==> src/rtl/sc_backg_reader.sv <==
`default_nettype none
// ============================================================================
//  Module      : sc_backg_reader
//  Description : Parallel-in / serial-out reader for one background row word.
//                A low start request in IDLE captures the row word and its
//                bit order. Each captured bit is then presented for TICK_DIV
//                clocks, together with its position in the original word.
//                A one-cycle valid strobe marks the last cycle of each bit
//                period.
//  Revision    : 1.0 - initial release
// ----------------------------------------------------------------------------
//  Parameters
//    DATAWIDTH  row word width / bits emitted per frame (>= 2)
//    TICK_DIV   clock cycles per emitted bit (>= 1)
//  Ports
//    SC_BackgReader_CLOCK_50      in   system clock, rising edge
//    SC_BackgReader_RESET_InLow   in   asynchronous active-low reset
//    SC_BackgReader_start_InLow   in   active-low frame request (IDLE only)
//    SC_BackgReader_dir_In        in   0 = MSB first, 1 = LSB first
//    SC_BackgReader_data_InBUS    in   row word, captured on accepted start
//    SC_BackgReader_bit_Out       out  current serial bit
//    SC_BackgReader_bitvalid_Out  out  strobe, last cycle of each bit period
//    SC_BackgReader_index_OutBUS  out  position of bit_Out in original word
//    SC_BackgReader_busy_Out      out  high while shifting and in DONE
//    SC_BackgReader_done_Out      out  one-cycle pulse after the last bit
// ============================================================================
module sc_backg_reader #(
  parameter int DATAWIDTH = 8,
  parameter int TICK_DIV  = 4
) (
  input  logic                         SC_BackgReader_CLOCK_50,
  input  logic                         SC_BackgReader_RESET_InLow,
  input  logic                         SC_BackgReader_start_InLow,
  input  logic                         SC_BackgReader_dir_In,
  input  logic [DATAWIDTH-1:0]         SC_BackgReader_data_InBUS,
  output logic                         SC_BackgReader_bit_Out,
  output logic                         SC_BackgReader_bitvalid_Out,
  output logic [$clog2(DATAWIDTH)-1:0] SC_BackgReader_index_OutBUS,
  output logic                         SC_BackgReader_busy_Out,
  output logic                         SC_BackgReader_done_Out
);

  localparam int c_IW = $clog2(DATAWIDTH);
  // One extra bit so the bit counter can never wrap inside a frame.
  localparam int c_BW = c_IW + 1;
  // Keep the tick counter at least one bit wide when TICK_DIV == 1.
  localparam int c_TW = (TICK_DIV > 1) ? $clog2(TICK_DIV) : 1;

  localparam logic [c_TW-1:0] c_TICK_LAST = c_TW'(TICK_DIV - 1);
  localparam logic [c_BW-1:0] c_BIT_LAST  = c_BW'(DATAWIDTH - 1);

  typedef enum logic [1:0] {
    ST_IDLE  = 2'd0,
    ST_SHIFT = 2'd1,
    ST_DONE  = 2'd2
  } state_t;

  state_t                 r_state;
  logic [DATAWIDTH-1:0]   r_shadow;
  logic                   r_dir;
  logic [c_BW-1:0]        r_bitcnt;
  logic [c_TW-1:0]        r_tickcnt;

  logic                   r_bit;
  logic                   r_bitvalid;
  logic [c_IW-1:0]        r_index;
  logic                   r_busy;
  logic                   r_done;

  state_t                 w_state_nxt;
  logic [DATAWIDTH-1:0]   w_shadow_nxt;
  logic                   w_dir_nxt;
  logic [c_BW-1:0]        w_bitcnt_nxt;
  logic [c_TW-1:0]        w_tickcnt_nxt;

  logic                   w_bit_nxt;
  logic                   w_bitvalid_nxt;
  logic [c_BW-1:0]        w_index_full;
  logic [c_IW-1:0]        w_index_nxt;
  logic                   w_busy_nxt;
  logic                   w_done_nxt;

  // --------------------------------------------------------------------------
  // State and datapath registers
  // --------------------------------------------------------------------------
  always_ff @(posedge SC_BackgReader_CLOCK_50 or negedge SC_BackgReader_RESET_InLow) begin
    if (!SC_BackgReader_RESET_InLow) begin
      r_state    <= ST_IDLE;
      r_shadow   <= '0;
      r_dir      <= 1'b0;
      r_bitcnt   <= '0;
      r_tickcnt  <= '0;
      r_bit      <= 1'b0;
      r_bitvalid <= 1'b0;
      r_index    <= '0;
      r_busy     <= 1'b0;
      r_done     <= 1'b0;
    end else begin
      r_state    <= w_state_nxt;
      r_shadow   <= w_shadow_nxt;
      r_dir      <= w_dir_nxt;
      r_bitcnt   <= w_bitcnt_nxt;
      r_tickcnt  <= w_tickcnt_nxt;
      r_bit      <= w_bit_nxt;
      r_bitvalid <= w_bitvalid_nxt;
      r_index    <= w_index_nxt;
      r_busy     <= w_busy_nxt;
      r_done     <= w_done_nxt;
    end
  end

  // --------------------------------------------------------------------------
  // Next-state and next-output logic. Outputs are decoded from the next
  // state/counter values so the output flops line up with the cycle in which
  // that state is current.
  // --------------------------------------------------------------------------
  always_comb begin
    w_state_nxt    = r_state;
    w_shadow_nxt   = r_shadow;
    w_dir_nxt      = r_dir;
    w_bitcnt_nxt   = r_bitcnt;
    w_tickcnt_nxt  = r_tickcnt;
    w_bit_nxt      = 1'b0;
    w_bitvalid_nxt = 1'b0;
    w_index_full   = '0;
    w_index_nxt    = '0;
    w_busy_nxt     = 1'b0;
    w_done_nxt     = 1'b0;

    unique case (r_state)
      ST_IDLE: begin
        if (!SC_BackgReader_start_InLow) begin
          w_shadow_nxt  = SC_BackgReader_data_InBUS;
          w_dir_nxt     = SC_BackgReader_dir_In;
          w_bitcnt_nxt  = '0;
          w_tickcnt_nxt = '0;
          w_state_nxt   = ST_SHIFT;
        end
      end
      ST_SHIFT: begin
        if (r_tickcnt == c_TICK_LAST) begin
          // End of bit period: move the next bit to the emitting end.
          w_shadow_nxt  = r_dir ? {1'b0, r_shadow[DATAWIDTH-1:1]}
                                : {r_shadow[DATAWIDTH-2:0], 1'b0};
          w_tickcnt_nxt = '0;
          w_bitcnt_nxt  = r_bitcnt + 1'b1;
          if (r_bitcnt == c_BIT_LAST) begin
            w_state_nxt = ST_DONE;
          end
        end else begin
          w_tickcnt_nxt = r_tickcnt + 1'b1;
        end
      end
      ST_DONE: begin
        w_state_nxt = ST_IDLE;
      end
      default: begin
        w_state_nxt = ST_IDLE;
      end
    endcase

    if (w_state_nxt == ST_SHIFT) begin
      w_bit_nxt      = w_dir_nxt ? w_shadow_nxt[0] : w_shadow_nxt[DATAWIDTH-1];
      w_index_full   = w_dir_nxt ? w_bitcnt_nxt : (c_BIT_LAST - w_bitcnt_nxt);
      w_index_nxt    = w_index_full[c_IW-1:0];
      w_bitvalid_nxt = (w_tickcnt_nxt == c_TICK_LAST);
      w_busy_nxt     = 1'b1;
    end else if (w_state_nxt == ST_DONE) begin
      w_busy_nxt     = 1'b1;
      w_done_nxt     = 1'b1;
    end
  end

  assign SC_BackgReader_bit_Out      = r_bit;
  assign SC_BackgReader_bitvalid_Out = r_bitvalid;
  assign SC_BackgReader_index_OutBUS = r_index;
  assign SC_BackgReader_busy_Out     = r_busy;
  assign SC_BackgReader_done_Out     = r_done;

endmodule
`default_nettype wire

==> config.mk <==
export PLATFORM = ihp-sg13g2
export DESIGN_NAME = sc_backg_reader
export DESIGN_NICKNAME = d
export VERILOG_FILES = /design/src/rtl/sc_backg_reader.sv
export SDC_FILE = /design/constraint.sdc
export NUM_CORES = 1
export LEC_CHECK = 0
export BUFFER_PORTS_ARGS = -buffer_cell sg13g2_buf_2
export CAP_MARGIN = 15
export CORE_MARGIN = 25
export CORE_UTILIZATION = 46
export CTS_CLUSTER_DIAMETER = 60
export CTS_CLUSTER_SIZE = 6
export DETAILED_ROUTE_END_ITERATION = 12
export PLACE_DENSITY_LB_ADDON = 0.15
export SETUP_SLACK_MARGIN = 0.1
export SLEW_MARGIN = 20
export SYNTH_ARGS = -nofsm -noshare
export SYNTH_HDL_FRONTEND = slang
export SYNTH_SLANG_ARGS = --single-unit
==> constraint.sdc <==
create_clock -name SC_BackgReader_CLOCK_50 -period 3.4 [get_ports SC_BackgReader_CLOCK_50]
set_input_delay 0.34 -clock SC_BackgReader_CLOCK_50 [delete_from_list [all_inputs] [get_ports SC_BackgReader_CLOCK_50]]
set_output_delay 0.34 -clock SC_BackgReader_CLOCK_50 [all_outputs]
set_load 0.01 [all_outputs]
==> ihp-sg13g2_excerpts/config.mk <==
# From ihp-sg13g2/config.mk (excerpt)
# The design's config.mk overrides what is set with ?=.
export DONT_USE_CELLS += \
sg13g2_lgcp_1 \
sg13g2_sighold \
sg13g2_slgcp_1 \
sg13g2_dfrbp_2
export IO_PLACER_V ?= Metal2
export IO_PLACER_H ?= Metal3
export CORE_MARGIN ?= 17.5
export PLACE_DENSITY ?= 0.65
export MIN_ROUTING_LAYER    ?= Metal2
export MAX_ROUTING_LAYER    ?= Metal5
==> ihp-sg13g2_excerpts/tech.lef <==
# From ihp-sg13g2/lef/sg13g2_tech.lef (excerpt)
LAYER Metal1
  TYPE ROUTING ;
  DIRECTION HORIZONTAL ;
  PITCH 0.42 ;
  WIDTH 0.16 ;
END Metal1
LAYER Metal2
  TYPE ROUTING ;
  DIRECTION VERTICAL ;
  PITCH 0.48 ;
  WIDTH 0.20 ;
END Metal2
LAYER Metal3
  TYPE ROUTING ;
  DIRECTION HORIZONTAL ;
  PITCH 0.42 ;
  WIDTH 0.20 ;
END Metal3
LAYER Metal4
  TYPE ROUTING ;
  DIRECTION VERTICAL ;
  PITCH 0.48 ;
  WIDTH 0.20 ;
END Metal4
LAYER Metal5
  TYPE ROUTING ;
  DIRECTION HORIZONTAL ;
  PITCH 0.42 ;
  WIDTH 0.20 ;
END Metal5
# From ihp-sg13g2/lef/sg13g2_stdcell.lef (excerpt)
SITE CoreSite
  CLASS CORE ;
  SIZE 0.48 BY 3.78 ;
END CoreSite
==> ihp-sg13g2_excerpts/setRC.tcl <==
# From ihp-sg13g2/setRC.tcl (excerpt)
# Resistance in kohm and capacitance in pF, per um of wire. Final timing uses extracted values instead.
set_layer_rc -layer Metal2 -resistance 2.53519E-03 -capacitance 1.69121E-04
set_layer_rc -layer Metal3 -resistance 1.54329E-03 -capacitance 1.82832E-04
set_layer_rc -layer Metal4 -resistance 6.31424E-04 -capacitance 1.66454E-04
set_layer_rc -layer Metal5 -resistance 6.84051E-04 -capacitance 8.57431E-05
set_wire_rc -signal -resistance 2.07259E-03 -capacitance 1.73072E-04
set_wire_rc -clock -resistance 2.48603E-03 -capacitance 1.44812E-04
==> ihp-sg13g2_excerpts/cells.lib <==
/* Excerpt of the cell library that the flow read, with its values unchanged. Cells: for some kinds
   of gate, the type with the most instances after synthesis of the first run. It also covers part
   of the worst setup path after layout of the first run. Some of that path's arcs have their delay
   table, in full. Everything else is left out. */
/* ihp-sg13g2/lib/sg13g2_stdcell_typ_1p20V_25C.lib */
library (sg13g2_stdcell_typ_1p20V_25C) {
  delay_model : table_lookup;
  capacitive_load_unit (1,pf);
  leakage_power_unit : "1pW";
  time_unit : "1ns";
  voltage_unit : "1V";
  nom_temperature : 25;
  nom_voltage : 1.2;
  operating_conditions (sg13g2_stdcell_typ_1p20V_25C) {
    process : 1;
    temperature : 25;
    voltage : 1.2;
  }
  lu_table_template (TIMING_DELAY_7x7ds1) {
    variable_1 : input_net_transition;
    variable_2 : total_output_net_capacitance;
  }
  cell (sg13g2_and2_1) {
    area : 9.072;
    pin (X) {
      direction : "output";
      function : "(A*B)";
      timing () {
        related_pin : "B";
        timing_sense : positive_unate;
        timing_type : combinational;
        cell_rise (TIMING_DELAY_7x7ds1) {
          index_1 ("0.0186, 0.0966, 0.174, 0.3294, 0.6408, 1.263, 2.5074");
          index_2 ("0.001, 0.0234, 0.039, 0.0648, 0.108, 0.18, 0.3");
          values ( \
            "0.0708644, 0.139707, 0.183297, 0.254913, 0.374553, 0.573992, 0.906072", \
            "0.101782, 0.171414, 0.21506, 0.286705, 0.406499, 0.60576, 0.938076", \
            "0.12286, 0.19369, 0.237393, 0.309169, 0.428788, 0.628273, 0.960245", \
            "0.153264, 0.226618, 0.270243, 0.341977, 0.461873, 0.661303, 0.993491", \
            "0.194895, 0.275986, 0.319144, 0.390797, 0.510158, 0.709518, 1.04161", \
            "0.249501, 0.343695, 0.388548, 0.460117, 0.57928, 0.778562, 1.11102", \
            "0.321032, 0.436225, 0.485923, 0.559083, 0.679413, 0.879465, 1.2122" \
          );
        }
      }
    }
    pin (A) {
      direction : "input";
      capacitance : 0.00254256;
    }
    pin (B) {
      direction : "input";
      capacitance : 0.00253612;
    }
  }
  cell (sg13g2_dfrbpq_1) {
    area : 48.9888;
    cell_leakage_power : 510.516;
    pin (Q) {
      direction : "output";
      function : "IQ";
    }
    pin (CLK) {
      direction : "input";
      capacitance : 0.00276968;
    }
    pin (D) {
      direction : "input";
      capacitance : 0.00141962;
    }
    pin (RESET_B) {
      direction : "input";
      capacitance : 0.00508666;
    }
    ff (IQ,IQN) {
      clear : "RESET_B'";
      clocked_on : "CLK";
      next_state : "D";
    }
  }
  cell (sg13g2_mux2_1) {
    area : 18.144;
    cell_leakage_power : 246.339;
    pin (X) {
      direction : "output";
      function : "(!S*A0)+(S*A1)";
      timing () {
        related_pin : "A0";
        timing_sense : positive_unate;
        timing_type : combinational;
        cell_rise (TIMING_DELAY_7x7ds1) {
          index_1 ("0.0186, 0.0966, 0.174, 0.3294, 0.6408, 1.263, 2.5074");
          index_2 ("0.001, 0.0234, 0.039, 0.0648, 0.108, 0.18, 0.3");
          values ( \
            "0.0777625, 0.147273, 0.190965, 0.26268, 0.382368, 0.581847, 0.913768", \
            "0.112718, 0.182556, 0.226343, 0.298075, 0.417865, 0.617136, 0.948978", \
            "0.136505, 0.207222, 0.25115, 0.32316, 0.442973, 0.642231, 0.974335", \
            "0.170835, 0.242963, 0.286643, 0.35909, 0.479003, 0.678387, 1.01013", \
            "0.218396, 0.296652, 0.339802, 0.411553, 0.53116, 0.730301, 1.06282", \
            "0.278558, 0.370748, 0.41202, 0.483438, 0.602774, 0.802315, 1.13396", \
            "0.350312, 0.463567, 0.511556, 0.583101, 0.703297, 0.902573, 1.23461" \
          );
        }
      }
    }
    pin (A0) {
      direction : "input";
      capacitance : 0.00278055;
    }
    pin (A1) {
      direction : "input";
      capacitance : 0.00288461;
    }
    pin (S) {
      direction : "input";
      capacitance : 0.00505031;
    }
  }
  cell (sg13g2_nand2_1) {
    area : 7.2576;
    cell_leakage_power : 81.2456;
    pin (Y) {
      direction : "output";
      function : "!(A*B)";
    }
    pin (A) {
      direction : "input";
      capacitance : 0.00288593;
    }
    pin (B) {
      direction : "input";
      capacitance : 0.00297812;
    }
  }
}
### Use of the excerpt's cells after synthesis of the first run

Instances and area
* dfrbpq_1: number 23, area 1126.7 sq um
* nand2_1: number 15, area 108.9 sq um
* mux2_1: number 11, area 199.6 sq um
* and2_1: number 4, area 36.3 sq um
* other types (22): number 59, area 611.1 sq um
* all cells: number 112, area 2082.6 sq um

### Cell delays on the worst setup path of the routed design of the first run

With extracted wires. A load is pins plus wire; the timer also models wire resistance, so a delay can differ from the table's value at that load.

* kind: register to register
* clock arrival at the launching flip-flop: 0.1996 ns

Arc by arc
* dfrbpq_1: timing arc CLK->Q, edge in and out rise->rise, input wire delay 0.0000 ns, input slew 0.0643 ns, load 0.0422 pF, cell delay 0.2955 ns, output arrival 0.4951 ns
* nor2b_2: timing arc B_N->Y, edge in and out rise->rise, input wire delay 0.0010 ns, input slew 0.1758 ns, load 0.0264 pF, cell delay 0.2176 ns, output arrival 0.7137 ns
* and2_1: timing arc B->X, edge in and out rise->rise, input wire delay 0.0003 ns, input slew 0.1363 ns, load 0.0208 pF, cell delay 0.1745 ns, output arrival 0.8885 ns
* buf_1: timing arc A->X, edge in and out rise->rise, input wire delay 0.0001 ns, input slew 0.0954 ns, load 0.0232 pF, cell delay 0.1482 ns, output arrival 1.0368 ns
* mux2_1: timing arc A0->X, edge in and out rise->rise, input wire delay 0.0002 ns, input slew 0.1014 ns, load 0.0094 pF, cell delay 0.1404 ns, output arrival 1.1773 ns
* mux2_1: timing arc S->X, edge in and out rise->fall, input wire delay 0.0001 ns, input slew 0.0589 ns, load 0.0021 pF, cell delay 0.1592 ns, output arrival 1.3366 ns

* data arrival time: 1.3367 ns
* required time: 3.4816 ns
* slack: 2.1450 ns

==> results of run 1 <==
registers in the layout, summed over array words and instances (netlist names):
signal and count:
SC_BackgReader_bit_Out 1, SC_BackgReader_bitvalid_Out 1, SC_BackgReader_busy_Out 1, SC_BackgReader_done_Out 1
SC_BackgReader_index_OutBUS 3, r_bitcnt 4, r_dir 1, r_shadow 8
r_state 1, r_tickcnt 2
routing by layer:
layer	wire, um	vias up
Metal3	1760	28
Metal5	0	-
Metal2	1760	419
Metal4	62	0
Metal1	-	464
through the flow:
step           instances  utilization (%)
4_1_cts              139             53.7
2_1_floorplan        112                -
6_report             139             53.7
3_5_place_dp         133             52.5
5_1_grt              139             53.7
3_3_place_gp         133             52.5
how the worst max path moves through the flow:
stage	startpoint	endpoint	cells after the start
3_3_place_gp	SC_BackgReader_start_InLow	SC_BackgReader_index_OutBUS[0]	6
4_1_cts	r_state[0]	SC_BackgReader_index_OutBUS[0]	5
2_1_floorplan	SC_BackgReader_start_InLow	SC_BackgReader_index_OutBUS[1]	4
6_report	r_state[0]	SC_BackgReader_index_OutBUS[0]	5
5_1_grt	r_state[0]	SC_BackgReader_index_OutBUS[0]	5
3_5_place_dp	SC_BackgReader_start_InLow	SC_BackgReader_index_OutBUS[0]	6
cell type report:
cell class,instances,share of cell area (%)
multi-input cells,73,36.5
flip-flops and latches,23,48.9
repair buffers,25,9.30
clock buffers,5,1.97
inverters,12,3.07
clock inverters,1,0.236
cells by family (layout without fill, tap and decap cells):
| group | after synthesis | after routing | synth area share, % |
|---|---|---|---|
| compound gates | 18 | 18 | 9.92 |
| buf+inv | 16 | 43 | 5.58 |
| flops | 23 | 23 | 54.1 |
| mux | 12 | 12 | 10.5 |
| simple gates | 43 | 43 | 19.9 |
layout by cell type (no fill, tap or decap):
cell	synthesis	final
a22oi_1	9	9
nor4_2	1	1
nand2b_1	2	2
nand2_1	15	15
a21o_1	3	3
a21oi_2	1	1
dfrbpq_1	23	23
nand4_1	1	1
nor3_2	2	2
nand3_1	2	2
mux2_2	1	1
or3_1	2	2
o21ai_1	3	3
buf_2	1	23
nor2_1	6	6
nor4_1	3	3
buf_1	1	7
and4_1	3	3
nor3_1	1	1
mux2_1	11	11
nor2b_2	1	1
inv_1	11	12
and2_1	4	4
a221oi_1	2	2
inv_4	1	1
worst reg2reg max path: stages (launching register included):
cell      delay, ns
dfrbpq_1       0.30
nor2b_2        0.22
and2_1         0.17
buf_1          0.15
mux2_1         0.14
mux2_1         0.16
power by group through the flow:
stage | sequential (mW) | combinational [mW] | clock [mW]
4_1_cts | 0.556 | 0.260 | 0.0856
5_1_grt | 0.564 | 0.290 | 0.0989
2_1_floorplan | 0.555 | 0.191 | 0
3_3_place_gp | 0.560 | 0.252 | 0
6_report | 0.556 | 0.258 | 0.0835
3_5_place_dp | 0.562 | 0.259 | 0
==> metrics.md, run 1 <==
| Metric | Value |
|---|---|
| P_sw | 231 uW |
| Ranking of synthesized cells by area | dfrbpq_1 (54%), mux2_1 (9.6%), nand2_1 (5.2%) |
| Final setup fails | 0 |
| Critical-path maximum fanout | 8 |
| Logic pwr share | 28.7% |
| Unique masters post-synth | 26 |
| Clock Tree Buf Depth | 2 |
| Nets@finish | 152 |
| FF-to-FF End | SC_BackgReader_index_OutBUS[0] |
| H-Tree Level Count | 2 |
| Antenna Cells | 0 |
| Sequential power share | 62.0% |
| CP max-delay cell | dfrbpq_1 |
| Syn_nets | 124 |
| Hold endpoint | r_shadow[2] |
| Crit share post-route | 36.9% |
| Hold depth | 2 |
| Metal3 Use GR | 6.58% |
| Initial DRC count | 97 |
| CP dominant cell by count | mux2_1 |
| FF-to-FF Start | r_state[0] |
| Initial antenna violation count | 0 |
| Seq. cell area | 0.00113 mm2 |
| CP Launch Type | register |
| Clock Root Buffer | buf_2 |
| R2R setup slack | 2.14 ns |
| Area growth syn-to-layout | 10.5% |
| Cell area after layout | 0.00230 mm2 |
| Gr ovfl total | 0 |
| Cell row count | 17 |
| Via count | 911 |
| Worst-Margin Slew | 0.255 ns |
| Post-DP Area | 0.00225 mm2 |
| Synth Area per Inst | 18.6 um2 |
| Mapped Cells | 112 |
| Predominant post-synthesis flop cell | dfrbpq_1 |
| Buf/Inv on CP | 1 |
| GP Congestion | 0.494 |
| First-pass GRT wire length | 5.77 mm |
| Starting Density | 48.6% |
| Worst min path class | reg2reg |
| GR Util Metal2 | 9.23% |
| Post-synth top area share | 54.1% |
| Worst-case reg-to-reg path depth | 5 |
| Crit path max-delay family | simple AND/OR/NAND/NOR gates |
| Min Clock Period, post-route | 1.26 ns |
| Worst Setup Path Type | reg2reg |
| Post-synth top cells | dfrbpq_1 (23), nand2_1 (15), inv_1 (11), mux2_1 (11), a22oi_1 (9) |
| Max Clock Freq | 0.797 GHz |
| Hpwl dp | 2.83 mm |
| CP arrival | 1.34 ns |
| CTS Hold Bufs | 0 |
| Worst IR drop on VDD | 2.61 mV |
| CTS Buf Count | 5 |
| Vias in the first global route | 931 |
| #FFs+latches synth | 23 |
| Worst setup EP type | register |
| Post-Syn Area | 0.00208 mm2 |
| CP Cell Sequence | nor2b_2 -> and2_1 -> buf_1 -> mux2_1 -> mux2_1 |
| YS warnings | 1 |
| Post_cts resized | 0 |
| Worst path setup slack after routing | 2.14 ns |
| Int Power | 666 uW |
| Cell type with the largest total area after synthesis | dfrbpq_1 |
| Pre-CTS WS | 2.10 ns |
| CTS tree | built |
| Fin Setup TNS | 0 ns |
| Metal4 Track Usage GR | 0% |
| Final Hold Viols | 0 |
| Leak pwr | 132 nW |
| # Max-Cap Violations | 0 |
| Postcts setup bufs | 0 |
| Clock network fraction of design power | 9.3% |
| Vias/cell | 6.55 |
| Clk slew on worst S/H paths | 0.07 ns |
| Sequential area share after synthesis | 54.1% |
| Slew Limit Headroom | 89.8% |
| Avg WL per Cell | 25.7 um |
| Critical Path Max Stage Delay | 0.30 ns |
| Die H | 117 um |
| GRT Max-Usage Layer | Metal2 |
| Clock Latency Late Sink | 0.20 ns |
| Die width | 117 um |
| Top-count cell post-synth | dfrbpq_1 |
| Slew Limit Fails | 0 |
| Layout cell share with drive strength beyond 1 | 21.6% |
| Largest net degree at the start of global routing | 9 |
| Max-fanout violation count | 0 |
| Placeable core region | 0.00429 mm2 |
| Hold Startpoint | r_shadow[2] |
| Pre-Repair DR Iteration Count | 4 |
| Outcome | completed |
| Tot Pwr | 897 uW |
| Skew final | 0.0125 ns |
| Tap Count | 0 |
| Port Buf Inserts | 18 |
| Drt drc | 0 |
| DRT antenna net count | 0 |
| Switching part of the total power | 25.7% |
| Worst EP required | 3.48 ns |
| Hold WS | 0.320 ns |
| Ports | 19 |
| Sink Count | 23 |
| DRT Wirelength | 3.58 mm |
| Power density over the cells | 390 mW/mm2 |
| Tot GR Track Use | 3.88% |
| Area of the multi-input gates | 840 um2 |
| Die area | 0.0138 mm2 |
| Fill count | 254 |
| RSZ-0062 raised after global routing | false |
Power figures use the tool's default switching activity.
==> run 2, diff against run 1 <==
clock period = 1.2 ns   (was 3.4 ns; I/O delays follow)
==> run 2 against run 1 <==
  * Sequential power grew to 2.9 times the previous value
  * Cell count is 4.3% higher
  * Critical path type unchanged
  * Sequential cell count stayed put
  * Non-clock buffer count is 6 higher
  * Critical path depth is 1 lower
  * Combinational power grew to 2.9 times the previous value
  * Clock-buffer cell count stayed put
  * Via count is 0.66% lower
==> metrics.md, run 2 (synthesis results as in run 1) <==
| Metric | Value |
|---|---|
| Port Buf Inserts | 18 |
| Critical-path maximum fanout | 6 |
| CTS Buf Count | 5 |
| Min Clock Period, post-route | 1.05 ns |
| Max Clock Freq | 0.952 GHz |
| Area growth syn-to-layout | 13.6% |
| CTS tree | built |
| Hpwl dp | 2.81 mm |
| Nets@finish | 158 |
| Gr ovfl total | 0 |
| Metal3 Use GR | 6.45% |
| Slew Limit Fails | 0 |
| CP arrival | 1.13 ns |
| DRT Wirelength | 3.71 mm |
| Worst setup EP type | register |
| Seq. cell area | 0.00114 mm2 |
| CP startpoint | SC_BackgReader_done_Out |
| Leak pwr | 131 nW |
| CP Launch Type | register |
| Crit share post-route | 87.5% |
| Commonest non-fill, non-tap cells in the layout | buf_2 (25), dfrbpq_1 (18), nand2_1 (15) |
| Clock Root Buffer | buf_2 |
| Clock Tree Buf Depth | 2 |
| Worst min path class | in2reg |
| Sink Count | 23 |
| Worst IR drop on VDD | 7.87 mV |
| Tot GR Track Use | 3.91% |
| Cell row count | 17 |
| Antenna Cells | 0 |
| Drt drc | 0 |
| Area of the multi-input gates | 847 um2 |
| Worst EP required | 1.28 ns |
| DRT antenna net count | 0 |
| Die width | 117 um |
| Worst path setup slack after routing | 0.150 ns |
| GRT Max-Usage Layer | Metal2 |
| Die area | 0.0138 mm2 |
| Starting Density | 48.6% |
| H-Tree Level Count | 2 |
| Metal4 Track Usage GR | 0% |
| Largest net degree at the start of global routing | 9 |
| Via count | 905 |
| Pre-CTS WS | 0.106 ns |
| Initial antenna violation count | 0 |
| Layout cell share with drive strength beyond 1 | 26.2% |
| Ports | 19 |
| Avg WL per Cell | 25.6 um |
| Final Hold Viols | 0 |
| Max-fanout violation count | 0 |
| Clock Latency Late Sink | 0.21 ns |
| Tap Count | 0 |
| CTS Hold Bufs | 0 |
| Final setup fails | 0 |
| Commonest non-fill, non-tap cell in the layout | buf_2 |
| Reg with most FFs | r_shadow |
| RSZ-0062 raised after global routing | false |
| Slew Limit Headroom | 90.1% |
| Max FFs per register | 8 |
| Fill count | 239 |
| Pre-Repair DR Iteration Count | 4 |
| R2R setup slack | 0.15 ns |
| Placeable core region | 0.00429 mm2 |
| Crit path capture | SC_BackgReader_index_OutBUS[2] |
| Initial DRC count | 64 |
| Vias/cell | 6.24 |
| FF-to-FF End | SC_BackgReader_index_OutBUS[2] |
| Fin Setup TNS | 0 ns |
| Clk slew on worst S/H paths | 0.08 ns |
| FF-to-FF Start | SC_BackgReader_done_Out |
| Power density over the cells | 1090 mW/mm2 |
| # Max-Cap Violations | 0 |
| Worst-Margin Slew | 0.248 ns |
| GR Util Metal2 | 9.53% |
| Worst-case reg-to-reg path depth | 4 |
| Skew final | 0.0144 ns |
| Outcome | completed |
| Die H | 117 um |
| Vias in the first global route | 934 |
| First-pass GRT wire length | 5.80 mm |
| Worst Setup Path Type | reg2reg |
| GP Congestion | 0.490 |
## run 2: per-stage QoR
stage	hold slack, ns	cell area, um2	power (mW)	std cells	utilization, %
6_report	0.109	2370	2.58	145	55.2
5_1_grt	0.0916	2370	2.74	145	55.2
4_1_cts	0.103	2330	2.57	142	54.4
3_5_place_dp	0.297	2270	2.33	134	52.9
3_3_place_gp	0.293	2270	2.32	134	52.9
2_1_floorplan	0.217	2090	2.12	112	-
## run 2: what timing repair did
action,CTS,global route
setup buffers,2,3
endpoints found under the setup margin,3,11
hold endpoints to repair,0,0
gates resized for setup,0,5
pin swaps,1,2
## run 2: worst max-delay path: stages (launching register included)
cell,delay [ns]
dfrbpq_1,0.25
nor3_2,0.18
mux2_2,0.25
nor3_2,0.11
mux2_1,0.13
## run 2: final cells by class
class / count / area share, %
Clock buffer: 5 / 1.92
Clock inverter: 1 / 0.230
Inverter: 12 / 2.99
Multi-Input combinational cell: 73 / 35.8
Sequential cell: 23 / 48.0
Timing Repair Buffer: 31 / 11.0
## run 2: report_power, final
group | internal, mW | switching (mW) | total (mW)
sequential | 1.45 | 0.151 | 1.60
combinational | 0.381 | 0.358 | 0.739
clock | 0.0860 | 0.159 | 0.246
total | 1.91 | 0.669 | 2.58
## run 2: metal layers
metal	up-vias	routed length [um]	part of all wire, %
Metal3	19	1750	47
Metal2	408	1850	50
Metal1	478	-	-
Metal4	0	105	2.8
Metal5	-	0	0
## run 2: how the worst min path moves through the flow
stage | slack (ns) | cells past startpoint | to | start
after floorplan | 0.22 | 0 | SC_BackgReader_bit_Out | SC_BackgReader_RESET_InLow
after global placement | 0.29 | 2 | r_shadow[4] | r_shadow[4]
after detailed placement | 0.30 | 2 | r_shadow[2] | r_shadow[2]
after CTS | 0.10 | 3 | r_shadow[6] | SC_BackgReader_data_InBUS[6]
after global routing | 0.09 | 3 | r_shadow[3] | SC_BackgReader_data_InBUS[3]
final | 0.11 | 3 | r_shadow[6] | SC_BackgReader_data_InBUS[6]
==> run 3, diff against run 2 <==
CORE_UTILIZATION = 50   (was 46)
==> run 3 against run 2 <==
  * Utilization increased by 7.5 points
  * Combinational power increased by 12%
  * Largest cell class unchanged
  * Routed wire length rose by 5.5%
  * Sequential power about the same
  * Register-to-register slack about the same
  * Non-clock buffer count grew 7
  * Total power rose by 2.6%
  * Cell area rose by 2.3%
  * Maximum frequency is 0.25% lower
==> metrics.md, run 3 (synthesis results as in run 1) <==
| Metric | Value |
|---|---|
| CTS tree | built |
| Layout cell share with drive strength beyond 1 | 26.3% |
| Metal4 WL | 65 um |
| Worst min path class | in2reg |
| Worst-Margin Slew | 0.218 ns |
| Largest net degree at the start of global routing | 9 |
| Placeable core region | 0.00386 mm2 |
| Hpwl dp | 3.01 mm |
| Reg with most FFs | r_shadow |
| CP Launch Type | register |
| Power density over the cells | 1090 mW/mm2 |
| Antenna Cells | 0 |
| Nets@finish | 165 |
| Slew Limit Headroom | 91.3% |
| H-Tree Level Count | 2 |
| Die H | 115 um |
| RSZ-0062 raised after global routing | false |
| Max Clock Freq | 0.950 GHz |
| Worst Setup Path Type | reg2reg |
| CTS Buf Count | 5 |
| Area growth syn-to-layout | 16.2% |
| Min Clock Period, post-route | 1.05 ns |
| Initial DRC count | 58 |
| Post-Route Utilization | 62.7% |
| Slew Limit Fails | 0 |
| Tap Count | 0 |
| CP dominant cell by count | buf_2 |
| Metal3 WL | 1.77 mm |
| Sink Count | 23 |
| Pre-Repair DR Iteration Count | 4 |
| Skew final | 0.00508 ns |
| Hold depth | 3 |
| Vias/cell | 6.17 |
| Drt drc | 0 |
| DRT Wirelength | 3.91 mm |
| Tot GR Track Use | 4.37% |
| First-pass GRT wire length | 5.98 mm |
| GP Congestion | 0.487 |
| Outcome | completed |
| Die area | 0.0131 mm2 |
| Final Hold Viols | 0 |
| Critical Path Max Stage Delay | 0.26 ns |
| Clock Root Buffer | buf_2 |
| Wl on Metal2 | 2.07 mm |
| DRT antenna net count | 0 |
| Max-fanout violation count | 0 |
| Critical-path maximum fanout | 6 |
| Hold WS | 0.105 ns |
| Fin Setup TNS | 0 ns |
| Starting Density | 53.9% |
| CP max-delay cell | dfrbpq_1 |
| Avg WL per Cell | 25.8 um |
| CP Cell Sequence | nand4_1 -> buf_2 -> nor4_2 -> buf_2 -> nor3_2 -> mux2_1 |
| Commonest non-fill, non-tap cell in the layout | buf_2 |
| Clock Tree Buf Depth | 2 |
| Initial antenna violation count | 0 |
| Worst EP required | 1.30 ns |
| Worst-case reg-to-reg path depth | 6 |
| Cell row count | 16 |
| CTS Hold Bufs | 0 |
| CP arrival | 1.15 ns |
| Final setup fails | 0 |
| Vias in the first global route | 931 |
| Die width | 115 um |
| Buf/Inv on CP | 2 |
| Via count | 938 |
| Worst setup EP type | register |
| Gr ovfl total | 0 |
| Max FFs per register | 8 |
| Commonest non-fill, non-tap cells in the layout | buf_2 (27), dfrbpq_1 (20), buf_1 (16) |
| Worst IR drop on VDD | 6.39 mV |
| # Max-Cap Violations | 0 |
| Ports | 19 |
| Clk slew on worst S/H paths | 0.06 ns |
| Port Buf Inserts | 18 |
| Crit share post-route | 87.7% |
| Leak pwr | 103 nW |
| Crit path max-delay family | simple AND/OR/NAND/NOR gates |
| Crit path depth | 6 |
| Clock Latency Late Sink | 0.21 ns |
==> run 3: changes by cell type in the layout (fill, tap and decap cells not counted), moves of 2 or more <==
cell and delta:
buf_1 +5, dfrbpq_2 -2, buf_2 +2, dfrbpq_1 +2
==> run 3: layout make-up <==
type / instances / area (um2)
sequential: 23 / 1130
inverter: 12 / 70.8
clock buffer: 5 / 45.4
timing repair buffer: 38 / 316
clock inverter: 1 / 5.44
fill: 196 / 1440
multi-input combinational: 73 / 851
==> run 3: metrics by stage <==
stage                     worst slack (ns)  cells  power (mW)  area, um2
after global routing                0.0776    152        2.81       2420
after detailed placement             0.117    135        2.34       2270
after CTS                            0.103    141        2.58       2320
final                                0.147    152        2.65       2420
after floorplan                      0.112    112        2.12       2090
after global placement               0.166    135        2.32       2270
==> run 3: worst paths after layout <==
| path | startpoint | end | slack (ns) |
|---|---|---|---|
| worst max register to register | r_tickcnt[1] | SC_BackgReader_index_OutBUS[1] | 0.15 |
| max in group asynchronous | SC_BackgReader_RESET_InLow | r_bitcnt[2] | 0.78 |
| worst max-delay path | r_tickcnt[1] | SC_BackgReader_index_OutBUS[1] | 0.15 |
| min in group asynchronous | SC_BackgReader_RESET_InLow | r_shadow[1] | 0.13 |
| worst min-delay path | SC_BackgReader_data_InBUS[5] | r_shadow[5] | 0.11 |
| worst min register to register | r_shadow[4] | r_shadow[4] | 0.32 |
==> run 3: metal layers <==
| metal | global-route usage, % | part of all wire, % | vias to the layer above |
|---|---|---|---|
| Metal3 | 7.26 | 45 | 17 |
| Metal5 | 0 | 0 | - |
| Metal2 | 10.6 | 53 | 429 |
| Metal4 | 0 | 1.7 | 0 |
| Metal1 | - | - | 492 |
==> run 3: report_power, final <==
part           switching [mW]  total, mW  internal [mW]
combinational           0.401      0.829          0.428
sequential              0.141       1.58           1.44
clock                   0.153      0.239         0.0856
total                   0.695       2.65           1.95
==> run 3: repair_timing <==
| action | CTS | global route |
|---|---|---|
| setup buffers | 0 | 11 |
| endpoints found under the setup margin | 0 | 5 |
| resized for setup | 0 | 7 |
==> run 3: tightest hold or removal path, stage by stage <==
cell and delay (ns):
buf_2 0.05, a22oi_1 0.06, nand2_1 0.03
